<file path="src/rtl/cond_unit_vec.sv">
// -----------------------------------------------------------------------------
// cond_unit_vec
//
// Condition unit for the vector execute stage. It holds a registered flag file
// (one Zero and one Negative flag per lane, plus a scalar Carry) and evaluates
// a selectable condition code against it. The result gates branches, scalar
// writebacks, memory writes and the per-lane vector write enables.
//
// A taken branch starts a fixed-length flush sequence. While it runs, the
// wrong-path instructions behind the branch are squashed. Squashing forces all
// write and branch outputs to 0 and blocks flag capture.
//
// Parameters
//   LANES        number of vector lanes (>= 1)
//   OPW          opcode width
//   BRL_OP       branch-and-link opcode; selects the link value after the ALU
//   FLUSH_CYCLES flush length after a taken branch (0 = no flush)
//
// Ports
//   clk            rising-edge clock
//   reset          asynchronous reset, active low
//   flagUpdate     capture ALU flags at this edge (IDLE only)
//   aluZero/aluNeg per-lane zero / sign result from the ALU
//   aluCarry       scalar carry out from the ALU
//   PCS            instruction in E is a branch
//   regW           instruction requests a register write
//   memWriteSrc    instruction requests a memory write
//   predMode       1 = predicate lane writes by the lane zero flags
//   condSel        condition code
//   opcodeE        execute-stage opcode
//   PCSrc          take branch target (combinational)
//   RegWrite       gated scalar register write (combinational)
//   memWrite       gated memory write (combinational)
//   laneWriteEn    gated per-lane vector write (combinational)
//   postAluMuxSel  select link value after the ALU (combinational)
//   flush          squash fetch/decode (registered)
//   zeroFlags      registered zero flags, for debug
// -----------------------------------------------------------------------------
module cond_unit_vec #(
    parameter int                LANES        = 4,
    parameter int                OPW          = 4,
    parameter logic [OPW-1:0]    BRL_OP       = 4'b1001,
    parameter int                FLUSH_CYCLES = 2
) (
    input  logic                 clk,
    input  logic                 reset,
    input  logic                 flagUpdate,
    input  logic [LANES-1:0]     aluZero,
    input  logic [LANES-1:0]     aluNeg,
    input  logic                 aluCarry,
    input  logic                 PCS,
    input  logic                 regW,
    input  logic                 memWriteSrc,
    input  logic                 predMode,
    input  logic [2:0]           condSel,
    input  logic [OPW-1:0]       opcodeE,
    output logic                 PCSrc,
    output logic                 RegWrite,
    output logic                 memWrite,
    output logic [LANES-1:0]     laneWriteEn,
    output logic                 postAluMuxSel,
    output logic                 flush,
    output logic [LANES-1:0]     zeroFlags
);

    // The counter must hold FLUSH_CYCLES. It stays one bit wide when the flush
    // is disabled, so the declaration never collapses to zero width.
    localparam int CNT_W = (FLUSH_CYCLES > 0) ? $clog2(FLUSH_CYCLES + 1) : 1;
    localparam logic [CNT_W-1:0] CNT_LOAD = CNT_W'(FLUSH_CYCLES);
    localparam logic [CNT_W-1:0] CNT_ONE  = CNT_W'(1);

    // Condition codes
    localparam logic [2:0] CC_AL = 3'b000;
    localparam logic [2:0] CC_EQ = 3'b001;
    localparam logic [2:0] CC_NE = 3'b010;
    localparam logic [2:0] CC_LT = 3'b011;
    localparam logic [2:0] CC_GE = 3'b100;
    localparam logic [2:0] CC_AZ = 3'b101;
    localparam logic [2:0] CC_CS = 3'b110;
    localparam logic [2:0] CC_NV = 3'b111;

    typedef enum logic {
        IDLE  = 1'b0,
        FLUSH = 1'b1
    } state_t;

    // -------------------------------------------------------------------------
    // State
    // -------------------------------------------------------------------------
    state_t             state_q, state_d;
    logic [CNT_W-1:0]   cnt_q, cnt_d;
    logic               flush_q, flush_d;
    logic [LANES-1:0]   zf_q, zf_d;
    logic [LANES-1:0]   nf_q, nf_d;
    logic               cf_q, cf_d;

    // -------------------------------------------------------------------------
    // Condition evaluation (registered flags only)
    // -------------------------------------------------------------------------
    logic all_z;
    logic any_z;
    logic neg;
    logic pass;
    logic idle;
    logic act;

    assign all_z = &zf_q;
    assign any_z = |zf_q;
    assign neg   = nf_q[0];
    assign idle  = (state_q == IDLE);

    always_comb begin
        pass = 1'b0;
        unique case (condSel)
            CC_AL:   pass = 1'b1;
            CC_EQ:   pass = all_z;
            CC_NE:   pass = ~all_z;
            CC_LT:   pass = neg;
            CC_GE:   pass = ~neg;
            CC_AZ:   pass = any_z;
            CC_CS:   pass = cf_q;
            CC_NV:   pass = 1'b0;
            default: pass = 1'b0;
        endcase
    end

    // While a flush runs, the instruction in E is on the wrong path.
    // Everything it would do is suppressed, including a branch.
    assign act = pass & idle;

    // -------------------------------------------------------------------------
    // Gated outputs (combinational, zero latency)
    // -------------------------------------------------------------------------
    logic pc_src;
    logic reg_write;

    assign pc_src        = PCS & act;
    assign reg_write     = regW & act;
    assign PCSrc         = pc_src;
    assign RegWrite      = reg_write;
    assign memWrite      = memWriteSrc & act;
    assign postAluMuxSel = pc_src & (opcodeE == BRL_OP);

    // When predication is on, a lane whose zero flag is set keeps its old value.
    for (genvar gi = 0; gi < LANES; gi++) begin : g_lane_we
        assign laneWriteEn[gi] = reg_write & (predMode ? ~zf_q[gi] : 1'b1);
    end

    assign flush     = flush_q;
    assign zeroFlags = zf_q;

    // -------------------------------------------------------------------------
    // Flag file next state: capture only in IDLE
    // -------------------------------------------------------------------------
    always_comb begin
        zf_d = zf_q;
        nf_d = nf_q;
        cf_d = cf_q;
        if (flagUpdate && idle) begin
            zf_d = aluZero;
            nf_d = aluNeg;
            cf_d = aluCarry;
        end
    end

    // -------------------------------------------------------------------------
    // Flush FSM next state
    // -------------------------------------------------------------------------
    always_comb begin
        state_d = state_q;
        cnt_d   = cnt_q;
        unique case (state_q)
            IDLE: begin
                if (pc_src && (FLUSH_CYCLES > 0)) begin
                    state_d = FLUSH;
                    cnt_d   = CNT_LOAD;
                end
            end
            FLUSH: begin
                // A branch seen here was squashed above, so it cannot
                // restart the counter.
                cnt_d = cnt_q - CNT_ONE;
                if (cnt_q == CNT_ONE) begin
                    state_d = IDLE;
                end
            end
            default: begin
                state_d = IDLE;
                cnt_d   = '0;
            end
        endcase
        // Register flush so the flush output comes straight from a flop.
        flush_d = (state_d == FLUSH);
    end

    // -------------------------------------------------------------------------
    // Registers
    // -------------------------------------------------------------------------
    always_ff @(posedge clk or negedge reset) begin
        if (!reset) begin
            state_q <= IDLE;
            cnt_q   <= '0;
            flush_q <= 1'b0;
            zf_q    <= '0;
            nf_q    <= '0;
            cf_q    <= 1'b0;
        end else begin
            state_q <= state_d;
            cnt_q   <= cnt_d;
            flush_q <= flush_d;
            zf_q    <= zf_d;
            nf_q    <= nf_d;
            cf_q    <= cf_d;
        end
    end

    // The sign flags of lanes above 0 are kept in the flag file. No current
    // condition code reads them.
    logic unused_nf;
    assign unused_nf = ^nf_q;

endmodule

</file>
<file path="config.mk">
export PLATFORM = asap7
export DESIGN_NAME = cond_unit_vec
export DESIGN_NICKNAME = d
export VERILOG_FILES = /design/src/rtl/cond_unit_vec.sv
export SDC_FILE = /design/constraint.sdc
export NUM_CORES = 1
export LEC_CHECK = 0
export ABC_AREA = 1
export BUFFER_PORTS_ARGS = -buffer_cell BUFx2_ASAP7_75t_R
export CELL_PAD_IN_SITES_DETAIL_PLACEMENT = 2
export CELL_PAD_IN_SITES_GLOBAL_PLACEMENT = 2
export CORE_ASPECT_RATIO = 2
export CORE_MARGIN = 1
export CORE_UTILIZATION = 29
export CORNER = BC
export DETAILED_ROUTE_END_ITERATION = 10
export GPL_TIMING_DRIVEN = 0
export PLACE_DENSITY_LB_ADDON = 0.1
export SETUP_SLACK_MARGIN = 30.0
export SYNTH_ARGS = -nofsm -noshare
export SYNTH_HDL_FRONTEND = slang
export SYNTH_SLANG_ARGS = --single-unit
</file>
<file path="constraint.sdc">
# times in ps, capacitances in fF
create_clock -name clk -period 220 [get_ports clk]
set_input_delay 22 -clock clk [delete_from_list [all_inputs] [get_ports clk]]
set_output_delay 22 -clock clk [all_outputs]
set_load 0.5 [all_outputs]
</file>
==> results.yml, run 1 <==
drt:
  vias_per_cell: 4.38
  routedWlPerCell_um: 1.21
  detail-route-antenna-nets: 0
  drc: 0
  vias: 951
  first_iter_violations: 6
  wl_um: 262
  firstDrtPassIters: 2
synth:
  syn_inst: 90
  synth_compound_area_share_pct: 24.7
  synth-xor-area-share_pct: 0
  avgSynthCellArea_sq_um: 0.124
  synth_comb_area_leader: "simple AND/OR/NAND/NOR gates"
  synthAdderAreaFrac_pct: 0
  yosysSeqAreaShare_pct: 30.5
  yosys_warnings: 1
  synth-simple-area-share_pct: 35.2
  syn-cell-area_sq_um: 11.2
  ys_types: 23
  ys_ff_latch: 9
worst_setup_path:
  cp.required_ps: 198
  path_buf_inv: 3
  worstPathMaxFanout: 3
  crit_slowest_cell: "DFFASRHQNx1"
  cp_top_family: "buffers and inverters"
  end_kind: "primary output"
  cpPeakStageDelay_ps: 46
  worstRegToRegCells: 8
  worst_setup_path_start_kind: "register"
  crit_top_cell: "BUFx3"
  worst-setup-path-type: "reg2out"
  path_cells: "BUFx3 > NAND2x1 > OAI21x1 > AOI21x1 > OAI21x1 > BUFx3 > AOI211x1 > BUFx3"
  cp.arrival_ps: 191
  path_depth: 8
sta:
  period_needed_ps: 213
  whs_ps: 2.09
  tightest_slew_ps: 37.5
  finalSetupViolCount: 0
  finalCritPeriodShare_pct: 96.8
  clock_skew_ps: 1.42
  fin_ws_ps: 6.97
  slew_viol_final: 0
  grt_setup_unrepaired: "true"
  max_freq_ghz: 4.69
  max_slew_margin_pct: 88.3
  finalHoldViolations: 0
min_path:
  hold_class: "in2async"
pwr:
  p_per_area_nw_per_um2: 26900
  peakVddDrop_mv: 4.60
  leakage_nw: 9.10
die:
  core-area_sq_um: 37.3
  rows: 32
  die_x_um: 6.39
  ios: 36
  die_h_um: 10.8
  dieArea_sq_um: 68.8
  initial_core_util_pct: 29.9
placed_design:
  io_buffers: 31
  place_congestion: 0.496
  dp_slack_ps: 12.2
  dp_hpwl_um: 211
  placed_cells: 193
layout:
  mostFrequentLayoutCells: "BUFx2, BUFx3, NOR2x1"
  drive_gt1_share_pct: 47.1
  nNetsFinal: 177
  area_growth_syn_to_layout_pct: 59.7
  antennaDiodeCount: 0
  final_common_cell: "BUFx2"
  fin_util_pct: 47.8
  final_cells: 217
clock_network:
  cts_max_level: 1
  cts_root_buffer: "BUFx2"
  clk_path_buf_depth: 2
  cts_buffers: 3
  clkSlewWorstSetupHoldPaths_ps: 12
  tritoncts_num_sinks: 9
  clock_latency_ps: 28
  cts_tree: "built"
global_route:
  grt_first_pass_wirelength_um: 454
  grt_util_all_layers_pct: 5.21
  grt_pass1_vias: 1058
  grt_max_degree: 11
  grt_overflow_total: 0
flow_run:
  maxCapViolations: 0
outcome:
  status: "completed"
==> path summary, 6_finish.rpt <==
check | from | end | slack [ps]
setup reg to reg | zeroFlags[2] | flush | 48
max in group asynchronous | reset | nf_q[0] | 207
hold / removal | reset | cnt_q[0] | 2
setup / recovery | zeroFlags[0] | laneWriteEn[1] | 7
min in group clk | aluZero[1] | zeroFlags[1] | 5
hold reg to reg | cnt_q[1] | cnt_q[1] | 42
==> metal layers <==
metal  global-route usage, %  vias to the layer above  wire, um
M4                      2.11                       19        17
M5                      2.78                        0        15
M1                         -                      400         -
M7                         0                        -         0
M6                         0                        0         0
M2                      9.08                      491        87
M3                      11.4                       41       142
==> flip-flops by register name (all words and copies together), names as in the netlist <==
register	flops
nf_q	1
flush	1
cnt_q	2
cf_q	1
zeroFlags	4
==> where the power goes <==
part / leakage [nW] / total [mW] / switching, mW / internal [mW]
logic: 7.88 / 0.304 / 0.147 / 0.157
clock network: 0.174 / 0.0451 / 0.0211 / 0.0240
registers: 1.05 / 0.130 / 0.0230 / 0.107
total: 9.10 / 0.479 / 0.191 / 0.288
==> logic make-up after synthesis <==
logic type             Yosys count
AOI/OAI and AO/OA               23
buffers and inverters           17
DFF                              9
other                            1
and+or+nand+nor                 40
==> cells in the mapped netlist (all sizes together) <==
cell type	instances	area [sq um]
TIEHI	1	0.0437
OA21	1	0.102
AND2	5	0.496
BUF	3	0.292
INV	14	0.729
NAND3	1	0.160
NOR2	19	1.84
OAI21	4	0.467
NAND2	12	1.11
NOR3	1	0.160
AOI21	7	0.816
AO21	6	0.525
AOI211	4	0.700
OAI22	1	0.146
AND3	2	0.175
DFFASRHQN	9	3.41
==> cell type report <==
class	instances	area (sq um)
Buffer	3	0.292
Clock buffer	4	0.292
Fill cell	276	19.5
Inverter	14	0.744
Multi-Input combinational cell	63	6.69
Sequential cell	9	3.41
Tap cell	64	1.87
Tie cell	9	0.394
Timing Repair Buffer	51	4.14
==> timing repair <==
action | CTS | global route
gates resized for setup | 3 | 5
endpoints found under the hold margin | 9 | 0
setup buffers | 16 | 3
pin swaps | 10 | 11
endpoints found under the setup margin | 8 | 8
hold buffers | 1 | 0
==> stage by stage <==
stage	total power [mW]	instance area, sq um	setup TNS, ps
floorplan	0.307	11.5	0
global placement	0.365	15.6	0
detailed placement	0.366	15.6	0
CTS	0.475	17.5	0
global route	0.501	17.8	-10.7
finish	0.479	17.8	0
No activity file was read; power rests on OpenSTA's default activity.
==> run 2: changes to the inputs <==
--- a/config.mk
+++ b/config.mk
@@ -15,7 +15,7 @@
 export CORNER = BC
 export DETAILED_ROUTE_END_ITERATION = 10
 export GPL_TIMING_DRIVEN = 0
-export PLACE_DENSITY_LB_ADDON = 0.1
+export PLACE_DENSITY_LB_ADDON = 0.15
 export SETUP_SLACK_MARGIN = 30.0
 export SYNTH_ARGS = -nofsm -noshare
 export SYNTH_HDL_FRONTEND = slang
==> results.yml, run 2 (synthesis results as in run 1) <==
min_path:
  hold_class: "in2async"
layout:
  drive_gt1_share_pct: 45.9
  fin_area_sq_um: 17.4
  mostFrequentLayoutCells: "BUFx2, BUFx3, NOR2x1"
  nNetsFinal: 172
  final_cells: 212
  final_common_cell: "BUFx2"
  area_growth_syn_to_layout_pct: 55.9
  largest_reg_flops: 4
  fin_util_pct: 46.6
  antennaDiodeCount: 0
sta:
  finalSetupViolCount: 0
  whs_ps: 2.06
  slew_viol_final: 0
  finalCritPeriodShare_pct: 99.0
  clock_skew_ps: 1.41
  grt_setup_unrepaired: "true"
  period_needed_ps: 218
  max_freq_ghz: 4.59
  fin_ws_ps: 2.18
  max_slew_margin_pct: 87.7
  tightest_slew_ps: 39.3
  tns_ps: 0
  finalHoldViolations: 0
worst_setup_path:
  worstPathMaxFanout: 5
  reg2reg_slack_ps: 46
  r2r-start: "zeroFlags[2]"
  worst-setup-path-type: "reg2out"
  path_cells: "NOR2x1 > AND2x2 > NOR2x1 > OAI21x1 > OAI21x1 > BUFx3 > AOI211x1 > BUFx2"
  worstRegToRegCells: 8
  crit_slowest_cell: "DFFASRHQNx1"
  end_kind: "primary output"
  cpPeakStageDelay_ps: 45
  worst_setup_path_start_kind: "register"
  cp.arrival_ps: 196
  r2r-end: "flush"
  cp.required_ps: 198
die:
  core-area_sq_um: 37.3
  rows: 32
  die_x_um: 6.39
  ios: 36
  die_h_um: 10.8
  dieArea_sq_um: 68.8
  initial_core_util_pct: 29.9
clock_network:
  cts_buffers: 3
  clk_path_buf_depth: 2
  clkSlewWorstSetupHoldPaths_ps: 12
  clock_latency_ps: 28
  tritoncts_num_sinks: 9
  cts_tree: "built"
  cts_max_level: 1
  cts_root_buffer: "BUFx2"
drt:
  vias: 920
  first_iter_violations: 8
  routedWlPerCell_um: 1.30
  vias_per_cell: 4.34
  drc: 0
  wl_um: 275
  firstDrtPassIters: 2
  detail-route-antenna-nets: 0
pwr:
  leakage_nw: 8.64
  seq_power_share_pct: 27.4
  p_sw_mw: 0.193
  clockPowerShare_pct: 9.3
  intPower_mw: 0.282
  power_mw: 0.475
  p_per_area_nw_per_um2: 27300
  swShare_pct: 40.7
  combPwrFrac_pct: 63.3
  peakVddDrop_mv: 4.35
placed_design:
  dp_hpwl_um: 225
  postPlaceCellArea_sq_um: 15.6
  io_buffers: 31
  dp_slack_ps: 12.1
  placed_cells: 193
  place_congestion: 0.489
global_route:
  grt_pass1_vias: 1007
  grt_max_degree: 11
  grt_first_pass_wirelength_um: 454
  grt_overflow_total: 0
  grt_util_all_layers_pct: 5.30
flow_run:
  maxCapViolations: 0
outcome:
  status: "completed"
[run 2: changes by cell type in the layout (fill, tap and decap cells not counted), sizes merged]
cell  delta
BUF      -5
[run 2: cell type report]
type | count | area, sq um
Timing Repair Buffer | 46 | 3.66
Fill cell | 286 | 19.9
Tie cell | 9 | 0.394
Buffer | 3 | 0.292
Clock buffer | 4 | 0.292
Tap cell | 64 | 1.87
Sequential cell | 9 | 3.41
Inverter | 14 | 0.744
Multi-Input combinational cell | 63 | 6.75
[run 2: per-layer routing]
metal  vias up  wire length [um]  global-route usage (%)  share of wire [%]
M1         390                 -                       -                  -
M2         470                87                    9.55                 32
M3          42               150                    12.1                 55
M4          18                24                    1.69                8.7
M5           0                13                    2.28                4.7
M6           0                 0                       0                  0
M7           -                 0                       0                  0
[run 2: what timing repair did]
| action | in CTS | in global routing |
|---|---|---|
| hold buffers | 1 | 0 |
| endpoints found under the hold margin | 9 | 0 |
| pin swaps | 7 | 4 |
| endpoints found under the setup margin | 8 | 8 |
| setup buffers | 13 | 1 |
| gates resized for setup | 4 | 5 |
[run 2: worst max-delay path, delay by kind of cell, from the launching register on]
family / cells / cell delay [ps]
and+or+nand+nor: 3 / 41
buffers and inverters: 2 / 36
AOI/OAI and AO/OA: 3 / 43
DFF: 1 / 45
[run 2: worst max path at each step]
| stage | end | slack [ps] | start |
|---|---|---|---|
| 2_1_floorplan | postAluMuxSel | 37 | zeroFlags[0] |
| 3_3_place_gp | postAluMuxSel | 14 | zeroFlags[0] |
| 3_5_place_dp | postAluMuxSel | 12 | zeroFlags[0] |
| 4_1_cts | laneWriteEn[3] | 0.3 | zeroFlags[3] |
| 5_1_grt | laneWriteEn[3] | -8 | zeroFlags[3] |
| 6_report | laneWriteEn[3] | 2 | zeroFlags[0] |
[run 2: power by group through the flow]
stage          Sequential, mW  Combinational (mW)  Clock (mW)
2_1_floorplan           0.139               0.168           0
3_3_place_gp            0.142               0.223           0
3_5_place_dp            0.143               0.226           0
4_1_cts                 0.131               0.293      0.0447
5_1_grt                 0.132               0.320      0.0467
6_report                0.130               0.301      0.0442
==> run 3: changes to the inputs <==
--- a/config.mk
+++ b/config.mk
@@ -15,7 +15,7 @@
 export CORNER = BC
 export DETAILED_ROUTE_END_ITERATION = 10
 export GPL_TIMING_DRIVEN = 0
-export PLACE_DENSITY_LB_ADDON = 0.15
+export PLACE_DENSITY = 0.83
 export SETUP_SLACK_MARGIN = 30.0
 export SYNTH_ARGS = -nofsm -noshare
 export SYNTH_HDL_FRONTEND = slang
==> results.yml, run 3 (synthesis results as in run 1) <==
outcome:
  status: "completed"
sta:
  tns_ps: 0
  period_needed_ps: 216
  max_freq_ghz: 4.63
  grt_setup_unrepaired: "true"
  finalHoldViolations: 0
  max_slew_margin_pct: 88.7
  finalCritPeriodShare_pct: 98.1
  finalSetupViolCount: 0
  tightest_slew_ps: 36.3
  whs_ps: 2.54
  slew_viol_final: 0
  clock_skew_ps: 1.34
global_route:
  grt_max_degree: 11
  grt_overflow_total: 0
  grt_pass1_vias: 1064
  grt_util_all_layers_pct: 5.72
  grt_first_pass_wirelength_um: 495
clock_network:
  clk_path_buf_depth: 2
  tritoncts_num_sinks: 9
  cts_buffers: 3
  cts_tree: "built"
  cts_max_level: 1
  cts_root_buffer: "BUFx2"
  clock_latency_ps: 28
  clkSlewWorstSetupHoldPaths_ps: 12
pwr:
  p_per_area_nw_per_um2: 27300
  peakVddDrop_mv: 4.48
  leakage_nw: 8.88
worst_setup_path:
  worstPathMaxFanout: 5
  cp.required_ps: 198
  cp.arrival_ps: 194
  critPathLaunch: "zeroFlags[3]"
  worst-setup-path-type: "reg2out"
  cpPeakStageDelay_ps: 45
  cp_top_family: "flip-flops"
  worst_setup_path_start_kind: "register"
  path_cells: "NOR2x1 > AND2x2 > NOR2x1 > OAI21x1 > OAI21x1 > BUFx6f > AOI211x1 > BUFx2"
  r2r-start: "zeroFlags[3]"
  crit_slowest_cell: "DFFASRHQNx1"
  end_kind: "primary output"
  path_buf_inv: 2
layout:
  area_growth_syn_to_layout_pct: 57.7
  largest_reg_flops: 4
  antennaDiodeCount: 0
  fin_util_pct: 47.2
  seq_area_sq_um: 3.41
  multiInputGateArea_sq_um: 6.75
  nNetsFinal: 174
  nFillCells: 272
  drive_gt1_share_pct: 46.7
  final_common_cell: "BUFx2"
  mostFrequentLayoutCells: "BUFx2, BUFx3, NOR2x1"
  fin_area_sq_um: 17.6
die:
  die_x_um: 6.39
  ios: 36
  die_h_um: 10.8
  core-area_sq_um: 37.3
  dieArea_sq_um: 68.8
  rows: 32
  initial_core_util_pct: 29.9
drt:
  vias: 915
  detail-route-antenna-nets: 0
  vias_per_cell: 4.28
  firstDrtPassIters: 2
  drc: 0
  first_iter_violations: 27
  wl_um: 298
  routedWlPerCell_um: 1.39
placed_design:
  postPlaceCellArea_sq_um: 15.6
  place_congestion: 0.495
  io_buffers: 31
  dp_hpwl_um: 222
flow_run:
  maxCapViolations: 0
min_path:
  hold_class: "in2async"
[run 3: area by class of cell]
type / instances / area share [%]
well taps: 64 / 10.6
flip-flops and latches: 9 / 19.4
repair buffers: 48 / 21.9
multi-input cells: 63 / 38.3
inverters: 14 / 4.22
tie cells: 9 / 2.24
plain buffers: 3 / 1.66
clock buffers: 4 / 1.66
[run 3: layer usage]
metal	vias to the layer above	track usage, %	routed length, um
M1	394	-	-
M7	-	0	0
M2	473	10.5	98
M6	0	0	0
M3	39	13.1	166
M4	9	2.11	26
M5	0	1.91	6
[run 3: metrics by stage]
step | total power, mW | instances | setup WS [ps]
floorplan | 0.307 | 98 | 37.2
global placement | 0.364 | 193 | 16.5
detailed placement | 0.369 | 193 | 15.3
CTS | 0.479 | 213 | 4.54
global route | 0.507 | 214 | -4.55
finish | 0.482 | 214 | 4.08
[run 3: power breakdown]
group	internal [mW]	switching (mW)
logic	0.156	0.152
clock network	0.0240	0.0203
registers	0.107	0.0226
total	0.287	0.195
[run 3: what timing repair did]
| item | CTS | global route |
|---|---|---|
| resized for setup | 4 | 3 |
| endpoints found under the hold margin | 9 | 0 |
| setup endpoints to repair | 8 | 8 |
| setup buffers | 15 | 1 |
| pin swaps | 11 | 7 |
| gates cloned | 0 | 0 |
| hold buffers | 1 | 0 |
[run 3: path summary, 6_finish.rpt]
kind / to / slack [ps] / cells after the start
hold reg to reg: cnt_q[1] / 44 / 1
min in group clk: zeroFlags[1] / 6 / 2
setup / recovery: laneWriteEn[2] / 4 / 8
hold / removal: flush / 3 / 2
setup reg to reg: flush / 44 / 8
max in group asynchronous: cf_q / 206 / 2
[run 3: worst reg2reg max path, delay by kind of cell (launching register included)]
| kind | cells | stage delay, ps |
|---|---|---|
| flops | 1 | 45 |
| simple gates | 3 | 43 |
| compound gates | 3 | 39 |
| buf+inv | 2 | 34 |
